<file path="src/rtl/jk_seq_ctrl_if.sv">
// ---------------------------------------------------------------------------
// jk_seq_ctrl_if -- command channel of the JK sequencing controller.
//
// Handshake: a command transfers on a rising clk edge where cmd_valid and
// cmd_ready are both 1. The master keeps cmd_op/cmd_data/cmd_len stable while
// cmd_valid is high; the slave samples them only on the transfer edge and
// ignores every later change. cmd_ready is low whenever the slave is busy.
//
// Signals:
//   cmd_valid  master -> slave  command present
//   cmd_ready  slave -> master  slave can accept a command
//   cmd_op     master -> slave  3-bit opcode
//   cmd_data   master -> slave  load value / toggle mask (WIDTH bits)
//   cmd_len    master -> slave  count length, 0 encodes 16
// ---------------------------------------------------------------------------
interface jk_seq_ctrl_if #(
  parameter int WIDTH = 4
) ();

  logic             cmd_valid;
  logic             cmd_ready;
  logic [2:0]       cmd_op;
  logic [WIDTH-1:0] cmd_data;
  logic [3:0]       cmd_len;

  modport master (
    output cmd_valid,
    output cmd_op,
    output cmd_data,
    output cmd_len,
    input  cmd_ready
  );

  modport slave (
    input  cmd_valid,
    input  cmd_op,
    input  cmd_data,
    input  cmd_len,
    output cmd_ready
  );

endinterface

</file>
<file path="src/rtl/jk_seq_ctrl.sv">
// ---------------------------------------------------------------------------
// jk_seq_ctrl -- drives the J/K inputs of WIDTH external JK flip-flops.
//
// Commands arrive on a valid/ready channel and either apply one J/K pattern
// for a single cycle (NOP, CLEAR, SET, LOAD, TOGGLE) or run a ripple-style
// binary counter on the cells for N cycles (COUNT_UP, optionally COUNT_DOWN),
// recomputing the toggle pattern every cycle from the fed-back cell outputs.
// The cells update on the falling edge of clk, so q_fb is settled before the
// next rising edge where it is used.
//
// Ports:
//   clk        single clock, rising edge
//   rst_n      synchronous active-low reset
//   cmd        command channel (jk_seq_ctrl_if.slave)
//   q_fb       Q outputs of the JK cells
//   jk         cell i gets J on jk[2i+1], K on jk[2i] (registered)
//   busy       command in progress (registered)
//   done       one-cycle pulse at command completion (registered)
//   state_dbg  current FSM state encoding (IDLE=0, APPLY=1, COUNT=2)
//
// Build option: define JK_SEQ_DOWN_COUNT_EN to enable opcode 110 COUNT_DOWN.
// Without it, opcode 110 behaves as NOP.
// ---------------------------------------------------------------------------
module jk_seq_ctrl #(
  parameter int WIDTH = 4
) (
  input  logic               clk,
  input  logic               rst_n,
  jk_seq_ctrl_if.slave       cmd,
  input  logic [WIDTH-1:0]   q_fb,
  output logic [2*WIDTH-1:0] jk,
  output logic               busy,
  output logic               done,
  output logic [1:0]         state_dbg
);

  typedef enum logic [1:0] {
    ST_IDLE  = 2'd0,
    ST_APPLY = 2'd1,
    ST_COUNT = 2'd2
  } state_e;

  localparam logic [2:0] OP_NOP   = 3'b000;
  localparam logic [2:0] OP_CLEAR = 3'b001;
  localparam logic [2:0] OP_SET   = 3'b010;
  localparam logic [2:0] OP_LOAD  = 3'b011;
  localparam logic [2:0] OP_TOG   = 3'b100;
  localparam logic [2:0] OP_UP    = 3'b101;
  localparam logic [2:0] OP_DOWN  = 3'b110;

  state_e             state_q, state_d;
  logic [2*WIDTH-1:0] jk_q, jk_d;
  logic               busy_q, busy_d;
  logic               done_q, done_d;
  logic [4:0]         remaining_q, remaining_d;
  logic               down_q, down_d;

  logic               cmd_ready_w;
  logic               accept;
  logic [4:0]         len_n;

  // Interleave per-cell J and K bits into the jk bus.
  function automatic logic [2*WIDTH-1:0] jk_pack(input logic [WIDTH-1:0] j,
                                                 input logic [WIDTH-1:0] k);
    logic [2*WIDTH-1:0] r;
    r = '0;
    for (int i = 0; i < WIDTH; i++) begin
      r[2*i+1] = j[i];
      r[2*i]   = k[i];
    end
    return r;
  endfunction

  // Cells to toggle for one counter step: cell 0 always, cell i when every
  // lower cell is 1 (up) or 0 (down). Wrap-around falls out naturally.
  function automatic logic [WIDTH-1:0] toggle_mask(input logic [WIDTH-1:0] q,
                                                   input logic down);
    logic [WIDTH-1:0] t;
    logic             carry;
    t     = '0;
    carry = 1'b1;
    for (int i = 0; i < WIDTH; i++) begin
      t[i]  = carry;
      carry = carry & (down ? ~q[i] : q[i]);
    end
    return t;
  endfunction

  // Ready is held low during reset so nothing can be accepted on the
  // release boundary.
  assign cmd_ready_w = (state_q == ST_IDLE) && rst_n;
  assign accept      = cmd.cmd_valid && cmd_ready_w;
  assign len_n       = (cmd.cmd_len == 4'd0) ? 5'd16 : {1'b0, cmd.cmd_len};

  always_comb begin
    state_d     = state_q;
    jk_d        = '0;
    busy_d      = busy_q;
    done_d      = 1'b0;
    remaining_d = remaining_q;
    down_d      = down_q;

    unique case (state_q)
      ST_IDLE: begin
        if (accept) begin
          busy_d  = 1'b1;
          state_d = ST_APPLY;
          unique case (cmd.cmd_op)
            OP_CLEAR: jk_d = jk_pack('0, '1);
            OP_SET:   jk_d = jk_pack('1, '0);
            OP_LOAD:  jk_d = jk_pack(cmd.cmd_data, ~cmd.cmd_data);
            OP_TOG:   jk_d = jk_pack(cmd.cmd_data, cmd.cmd_data);
            OP_UP: begin
              // The accept edge already drives the first of N patterns.
              state_d     = ST_COUNT;
              remaining_d = len_n;
              down_d      = 1'b0;
              jk_d        = jk_pack(toggle_mask(q_fb, 1'b0),
                                    toggle_mask(q_fb, 1'b0));
            end
`ifdef JK_SEQ_DOWN_COUNT_EN
            OP_DOWN: begin
              state_d     = ST_COUNT;
              remaining_d = len_n;
              down_d      = 1'b1;
              jk_d        = jk_pack(toggle_mask(q_fb, 1'b1),
                                    toggle_mask(q_fb, 1'b1));
            end
`else
            OP_DOWN:  jk_d = '0;
`endif
            // NOP and the reserved opcode run the APPLY flow with hold.
            default:  jk_d = '0;
          endcase
        end
      end

      ST_APPLY: begin
        jk_d    = '0;
        done_d  = 1'b1;
        busy_d  = 1'b0;
        state_d = ST_IDLE;
      end

      ST_COUNT: begin
        // remaining counts patterns still owed including the one already
        // on jk; reaching 1 means the last pattern has been applied.
        if (remaining_q <= 5'd1) begin
          jk_d        = '0;
          done_d      = 1'b1;
          busy_d      = 1'b0;
          remaining_d = 5'd0;
          state_d     = ST_IDLE;
        end else begin
          remaining_d = remaining_q - 5'd1;
          jk_d        = jk_pack(toggle_mask(q_fb, down_q),
                                toggle_mask(q_fb, down_q));
        end
      end

      default: begin
        busy_d  = 1'b0;
        state_d = ST_IDLE;
      end
    endcase
  end

  always_ff @(posedge clk) begin
    if (!rst_n) begin
      state_q     <= ST_IDLE;
      jk_q        <= '0;
      busy_q      <= 1'b0;
      done_q      <= 1'b0;
      remaining_q <= 5'd0;
      down_q      <= 1'b0;
    end else begin
      state_q     <= state_d;
      jk_q        <= jk_d;
      busy_q      <= busy_d;
      done_q      <= done_d;
      remaining_q <= remaining_d;
      down_q      <= down_d;
    end
  end

  assign cmd.cmd_ready = cmd_ready_w;
  assign jk            = jk_q;
  assign busy          = busy_q;
  assign done          = done_q;
  assign state_dbg     = state_q;

  // Structural invariants of the FSM and its registered outputs.
  a_busy_matches_state: assert property (@(posedge clk) disable iff (!rst_n)
    busy_q == (state_q != ST_IDLE));
  a_done_only_idle: assert property (@(posedge clk) disable iff (!rst_n)
    done_q |-> (state_q == ST_IDLE));
  a_count_has_work: assert property (@(posedge clk) disable iff (!rst_n)
    (state_q == ST_COUNT) |-> (remaining_q != 5'd0));

endmodule

</file>
<file path="src/flat_wrapper.sv">
// flat-port wrapper written by rule: the top's interface ports become plain ports
module jk_seq_ctrl_flat 
#(
  parameter int WIDTH = 4
)
  (clk, rst_n, q_fb, jk, busy, done, state_dbg, cmd_cmd_valid, cmd_cmd_op, cmd_cmd_data, cmd_cmd_len, cmd_cmd_ready);
  jk_seq_ctrl_if #(.WIDTH(WIDTH)) cmd_i ();
  input  logic clk;
  input  logic rst_n;
  input  logic [WIDTH-1:0] q_fb;
  output logic [2*WIDTH-1:0] jk;
  output logic busy;
  output logic done;
  output logic [1:0] state_dbg;
  input wire logic [$bits(cmd_i.cmd_valid)-1:0] cmd_cmd_valid;
  input wire logic [$bits(cmd_i.cmd_op)-1:0] cmd_cmd_op;
  input wire logic [$bits(cmd_i.cmd_data)-1:0] cmd_cmd_data;
  input wire logic [$bits(cmd_i.cmd_len)-1:0] cmd_cmd_len;
  output wire logic [$bits(cmd_i.cmd_ready)-1:0] cmd_cmd_ready;
  assign cmd_i.cmd_valid = cmd_cmd_valid;
  assign cmd_i.cmd_op = cmd_cmd_op;
  assign cmd_i.cmd_data = cmd_cmd_data;
  assign cmd_i.cmd_len = cmd_cmd_len;
  assign cmd_cmd_ready = cmd_i.cmd_ready;
  jk_seq_ctrl #(.WIDTH(WIDTH)) u_core (.clk(clk), .rst_n(rst_n), .cmd(cmd_i), .q_fb(q_fb), .jk(jk), .busy(busy), .done(done), .state_dbg(state_dbg));
endmodule
</file>
<file path="config.mk">
export PLATFORM = ihp-sg13g2
export DESIGN_NAME = jk_seq_ctrl_flat
export DESIGN_NICKNAME = d
export VERILOG_FILES = /design/src/rtl/jk_seq_ctrl_if.sv /design/src/rtl/jk_seq_ctrl.sv /design/src/flat_wrapper.sv
export SDC_FILE = /design/constraint.sdc
export NUM_CORES = 1
export LEC_CHECK = 0
export BUFFER_PORTS_ARGS = -buffer_cell sg13g2_buf_4
export CORE_MARGIN = 22
export CORE_UTILIZATION = 40
export DETAILED_ROUTE_END_ITERATION = 16
export PLACE_DENSITY_LB_ADDON = 0.1
export SETUP_SLACK_MARGIN = 0.1
export SLEW_MARGIN = 20
export SYNTH_ARGS = -nofsm -noshare
export SYNTH_HDL_FRONTEND = slang
export SYNTH_SLANG_ARGS = --single-unit
export TNS_END_PERCENT = 5
</file>
<file path="constraint.sdc">
create_clock -name clk -period 1.01 [get_ports clk]
set_clock_uncertainty 0.05 [all_clocks]
set_input_delay 0.101 -clock clk [delete_from_list [all_inputs] [get_ports clk]]
set_output_delay 0.101 -clock clk [all_outputs]
set_load 0.01 [all_outputs]
</file>
==> metrics.md, run 1 <==
| Metric | Value |
|---|---|
| Max cap viols | 0 |
| CTS Buf Count | 5 |
| Startpoint types | register |
| Slew margin rel. | 92.1% |
| Kind of end point of the critical path | register |
| Hold path cells | 3 |
| Clock root cell | buf_2 |
| Max FO, Critical Path | 5 |
| Slew Limit Fails | 0 |
| Setup ws final | -10.8 ps |
| Power Density | 527 nW/um^2 |
| Synth area leaders | dfrbpq_1, o21ai_1, a221oi_1, a21oi_1, inv_1 |
| Die W | 112 um |
| Sequential cell area | 838 sq um |
| Synth-to-Final Area Change | 43.1% |
| Prevailing post-synth register cell | dfrbpq_1 |
| Layout cell share with drive strength beyond 1 | 27.3% |
| Post-route ant nets | 0 |
| Fin cells | 194 |
| Crit Reg-Reg Startpoint | u_core.state_dbg[1] |
| Die area | between 10,000 and 15,000 sq um |
| Critical path origin | u_core.state_dbg[1] |
| Initial DRT Pass Iterations | 4 |
| Failing checks | negative setup slack |
| Peak VDD IR | 3150 uV |
| Number of global-route vias before repair | between 1,000 and 1,500 |
| HP Start | q_fb[1] |
| Mapped Cells | 120 |
| I/O Buffers | 29 |
| Placed inst area | approximately 2500 sq um |
| Ys Warns | 1 |
| Nets | about 210 |
| Htree depth | 2 |
| Post-Synthesis Cell Area | 1860 sq um |
| Worst path required time | 1000 ps |
| Hold Crit Class | in -> reg |
| Min cycle time layout | 1020 ps |
| Layout fillers | 259 |
| Leakage | 122 nW |
| Clk pin slew, worst setup/hold paths | 70 ps |
| Initial antenna violation count | 0 |
| Fin Hold WS | 60.7 ps |
| Register bit total from synthesis | 17 |
| Core Footprint | 4380 sq um |
| Status | finished, violations left |
| Top-area cell type share of the netlist area | 44.7% |
| Part of the cycle the worst path needs | 101% |
| Initial Utilization | between 40% and 50% |
| CTS sink count | 17 |
| Worst-margin pin slew | ~200 ps |
| Worst Reg-to-Reg Cells | 5 |
| Routing usage on Metal3 | 7.15% |
| Ant. Diodes | 0 |
| Vias per cell | 5.48 |
| Slowest-stage cell, CP | dfrbpq_2 |
| Largest net degree at the start of global routing | 9 |
| Initial DRC Count | 39 |
| GPL Wtd Cong | 0.525 |
| Post-DP HPWL | 3.43 mm |
| R2R Path End | u_core.remaining_q[0] |
| FF-to-FF setup slack | -10 ps |
| Crit path arrival time | 1020 ps |
| Final setup violation count | 1 |
| Row count | 17 |
| Max-fanout violation count | 0 |
| CTS tree | built |
| Post-DR wirelength/cell | 22.1 um |
| CP Class | reg -> reg |
| End of the worst hold path | u_core.jk[5] |
| Final Hold Viols | 0 |
| CP top delay family | simple AND/OR/NAND/NOR gates |
| Via count | 1,064 |
| Metal2 global-route usage | 12.3% |
| Multi-input gate area | 933 sq um |
| CP Buf/Inv Count | 1 |
| Placed Cells | approximately 180 |
| I/O pins | 31 |
| GR Overflow Total | 0 |
| Design area | 2670 sq um |
| Unique masters post-synth | 30 |
| Fmax | 980 MHz |
| Top-count cell post-synth | o21ai_1 |
| Cell taking the most area after synthesis | dfrbpq_1 |
| RSZ-0062 raised after global routing | true |
| Syn avg cell area | 15.5 sq um |
| Largest stage delay on the critical path | around 210 ps |
| Die height | 112 um |
| Clock Latency Late Sink | between 150 and 200 ps |
| DRC | 0 |
| Hold_buf cts | 0 |
| TAP cells | 0 |
| First-pass GRT wire length | 6.47 mm |
| Global Route Usage Sum | 4.69% |
| WL final | 4.29 mm |
| Synth top cells by count | o21ai_1, dfrbpq_1, inv_1 |
| Global Route Metal4 Usage | 0% |
| Crit path cell chain | nand2b_1, nor3_2, buf_8, mux2_2, o21ai_1 |
| GR peak layer | Metal2 |
| Seq/Total Area, Yosys | 44.7% |
| CTS max path bufs | 2 |
==> sequential cells by signal, summed over array words and instances, names as in the netlist <==
register	count
u_core.state_dbg	2
u_core.remaining_q	5
u_core.done	1
u_core.busy	1
u_core.jk	8
==> cell type report <==
cell class | instances | share of cell area, %
inverter | 10 | 2.04
clock buffer | 5 | 1.70
multi-input combinational | 88 | 35.0
sequential | 17 | 31.4
timing repair buffer | 54 | 24.6
clock inverter | 3 | 0.612
tie | 17 | 4.63
==> layer usage <==
layer,wire length [um],share of wire [%]
Metal2,2380,56
Metal3,1890,44
Metal4,18,0.42
Metal5,0,0
==> metrics by stage <==
step / TNS [ps] / utilization (%) / power (W) / setup slack [ps]
2_1_floorplan: 0 / - / 0.00105 / 24.9
4_1_cts: 0 / 59.5 / 0.00141 / 3.20
6_report: -10.8 / 60.9 / 0.00141 / -10.8
3_5_place_dp: -92.8 / 57.2 / 0.00114 / -58.4
5_1_grt: -219 / 60.9 / 0.00146 / -62.0
3_3_place_gp: 0 / 57.2 / 0.00113 / 26.7
==> report_power, final <==
group	switching, W	internal [W]	total [W]
sequential	0.00000707	0.000932	0.000939
clock	0.000159	0.000107	0.000267
combinational	0.0000949	0.000106	0.000201
==> logic make-up (layout without fill, tap and decap cells) <==
family	after synthesis	in the layout	synth area share, %
simple gates	45	45	22.7
compound gates	37	37	20.3
flops	17	17	44.7
buf+inv	14	72	6.33
mux	4	4	3.99
xor+xnor	2	2	1.56
other cells	1	17	0.389
==> worst register-to-register path: cells and delay by family, from the launching register on <==
kind / cells / stage delay, ps
simple gates: 2 / 220
flops: 1 / 210
mux: 1 / 170
buf+inv: 1 / 110
compound gates: 1 / 110
==> worst max path at each step <==
stage                                  to  slack, ps  cells past startpoint
floorplan           u_core.remaining_q[0]         20                      4
global placement    u_core.remaining_q[0]         30                      6
detailed placement           u_core.jk[3]        -60                      6
CTS                 u_core.remaining_q[3]          3                      5
global route        u_core.remaining_q[3]        -60                      5
finish              u_core.remaining_q[0]        -10                      5
==> placed cells by master (no fill, tap or decap), drive strengths merged, types with 6 or more instances in the layout <==
cell and n:
buf 59, dfrbpq 17, a21oi 8, inv 13, o21ai 19, nand2 7
a221oi 6, tiehi 17, nor2 7
==> timing repair <==
item                       CTS  global route
gates resized for setup      4             9
pin swaps                    4            10
setup buffers                4             1
setup endpoints to repair   17            18
Note: power is estimated with default switching activity, not from simulation.
==> run 2: changes to the inputs <==
--- a/config.mk
+++ b/config.mk
@@ -10,6 +10,7 @@
 export CORE_UTILIZATION = 40
 export DETAILED_ROUTE_END_ITERATION = 16
 export PLACE_DENSITY_LB_ADDON = 0.1
+export REMOVE_ABC_BUFFERS = 1
 export SETUP_SLACK_MARGIN = 0.1
 export SLEW_MARGIN = 20
 export SYNTH_ARGS = -nofsm -noshare
==> run 2 against run 1 <==
  * Critical path depth stayed put
  * Global-route usage decreased by 0.083 points
  * The flow still finishes with violations (negative setup slack)
  * Power down 1.1%
==> metrics.md, run 2 (synthesized netlist as in run 1, its figures left out) <==
| Metric | Value |
|---|---|
| Status | finished, violations left |
| Failing checks | negative setup slack |
| HP Start | q_fb[1] |
| Die area | 12,600 sq um |
| TAP cells | 0 |
| Min cycle time layout | 1020 ps |
| Commonest non-fill, non-tap cells in the layout | buf_4, o21ai_1, tiehi |
| Crit Reg-Reg Startpoint | u_core.state_dbg[0] |
| Clk pin slew, worst setup/hold paths | 60 ps |
| Ant. Diodes | 0 |
| Total power | 0.00139 W |
| Max-fanout violation count | 0 |
| Fmax | 977 MHz |
| CTS max path bufs | 2 |
| Post-DR wirelength/cell | 20.9 um |
| Initial DRC Count | 35 |
| Largest register FFs | 8 |
| Length of routed Metal3 wiring | roughly 1.8 mm |
| Nets | roughly 210 |
| Metal2 Routed Length | 2.19 mm |
| Global Route Usage Sum | between 4 and 5% |
| Die height | 112 um |
| Peak VDD IR | 2680 uV |
| CTS tree | built |
| Part of the cycle the worst path needs | 101% |
| Startpoint types | register |
| Row count | 17 |
| Crit path cell chain | nand2b_2, nor3_2, buf_2, mux2_1, a21oi_2 |
| Metal4 WL post-DR | 32 um |
| CTS sink count | 17 |
| Dpl ws | -33.7 ps |
| Initial DRT Pass Iterations | 4 |
| WL final | 4.00 mm |
| Vias per cell | about 5.3 |
| I/O pins | 31 |
| RSZ-0062 raised after global routing | true |
| CP Class | reg -> reg |
| CTS Buf Count | 5 |
| Post-DP HPWL | 3.24 mm |
| Synth-to-Final Area Change | 39.6% |
| Number of global-route vias before repair | ~1,100 |
| Worst-margin pin slew | approximately 220 ps |
| Slew Limit Fails | 0 |
| Slowest-stage cell, CP | dfrbpq_2 |
| Via count | 1,005 |
| Hold_buf cts | 0 |
| GR Overflow Total | 0 |
| Leakage | 125 nW |
| Power Density | 535 nW/um^2 |
| Final setup violation count | 1 |
| Largest stage delay on the critical path | 200 ps |
| Crit path arrival time | 1030 ps |
| GPL Wtd Cong | ~0.52 |
| Final Hold Viols | 0 |
| Htree depth | 2 |
| Clock Latency Late Sink | roughly 180 ps |
| Kind of end point of the critical path | register |
| First-pass GRT wire length | 6.34 mm |
| I/O Buffers | 29 |
| Post-route ant nets | 0 |
| Critical path origin | u_core.state_dbg[0] |
| DRC | 0 |
| Worst path required time | 1020 ps |
| Setup ws final | -13.5 ps |
| Setup_tns | -13.5 ps |
| Max cap viols | 0 |
| Largest net degree at the start of global routing | 9 |
| Slew margin rel. | 91.4% |
| Clock root cell | buf_2 |
| Most common cell after layout, fill and taps aside | buf_4 |
| Core Footprint | 4380 sq um |
| Hold Crit Class | in -> reg |
| Layout cell share with drive strength beyond 1 | between 20 and 30% |
| Max FO, Critical Path | 3 |
| Initial Utilization | 42.5% |
| Die W | 112 um |
| Initial antenna violation count | 0 |
-- run 2: path summary, 6_finish.rpt --
kind         slack, ps               endpoint  cells after the start
max                -10  u_core.remaining_q[1]                      5
min reg2reg        260            u_core.busy                      2
min                 70           u_core.jk[5]                      3
max reg2reg        -10  u_core.remaining_q[1]                      5
-- run 2: routing by layer --
metal,GRT usage (%),vias up,part of all wire (%)
Metal1,-,562,-
Metal2,11.4,435,55
Metal3,7.52,8,44
Metal4,0,0,0.80
Metal5,0,-,0
-- run 2: per-stage QoR --
step	cell area (sq um)	hold slack (ps)	utilization, %	instances
6_report	2600	65.7	59.4	191
5_1_grt	2600	62.5	59.4	191
4_1_cts	2560	57.8	58.4	189
3_5_place_dp	2470	254	56.5	179
3_3_place_gp	2470	246	56.5	179
2_1_floorplan	1920	133	-	132
-- run 2: worst max-delay path: cells and delay by family (launching register included) --
kind	cells	cell delay [ps]
buffers and inverters	1	130
and+or+nand+nor	2	270
muxes	1	180
AOI/OAI and AO/OA	1	70
DFF	1	200
-- run 2: area by class of cell --
type                            instances  area, sq um
Sequential cell                        17          838
Tie cell                               17          123
Multi-Input combinational cell         88          927
Timing Repair Buffer                   51          597
Inverter                               10         54.4
Clock inverter                          3         16.3
Clock buffer                            5         45.4
Fill cell                             249         1780
-- run 2: repair_timing --
item,CTS,global route
gates cloned,0,0
setup endpoints to repair,16,17
setup buffers,2,2
resized for setup,3,6
pin swaps,1,5
-- run 2: power breakdown --
part           internal [W]  switching, W
clock              0.000107      0.000155
combinational      0.000100     0.0000901
sequential         0.000933    0.00000638
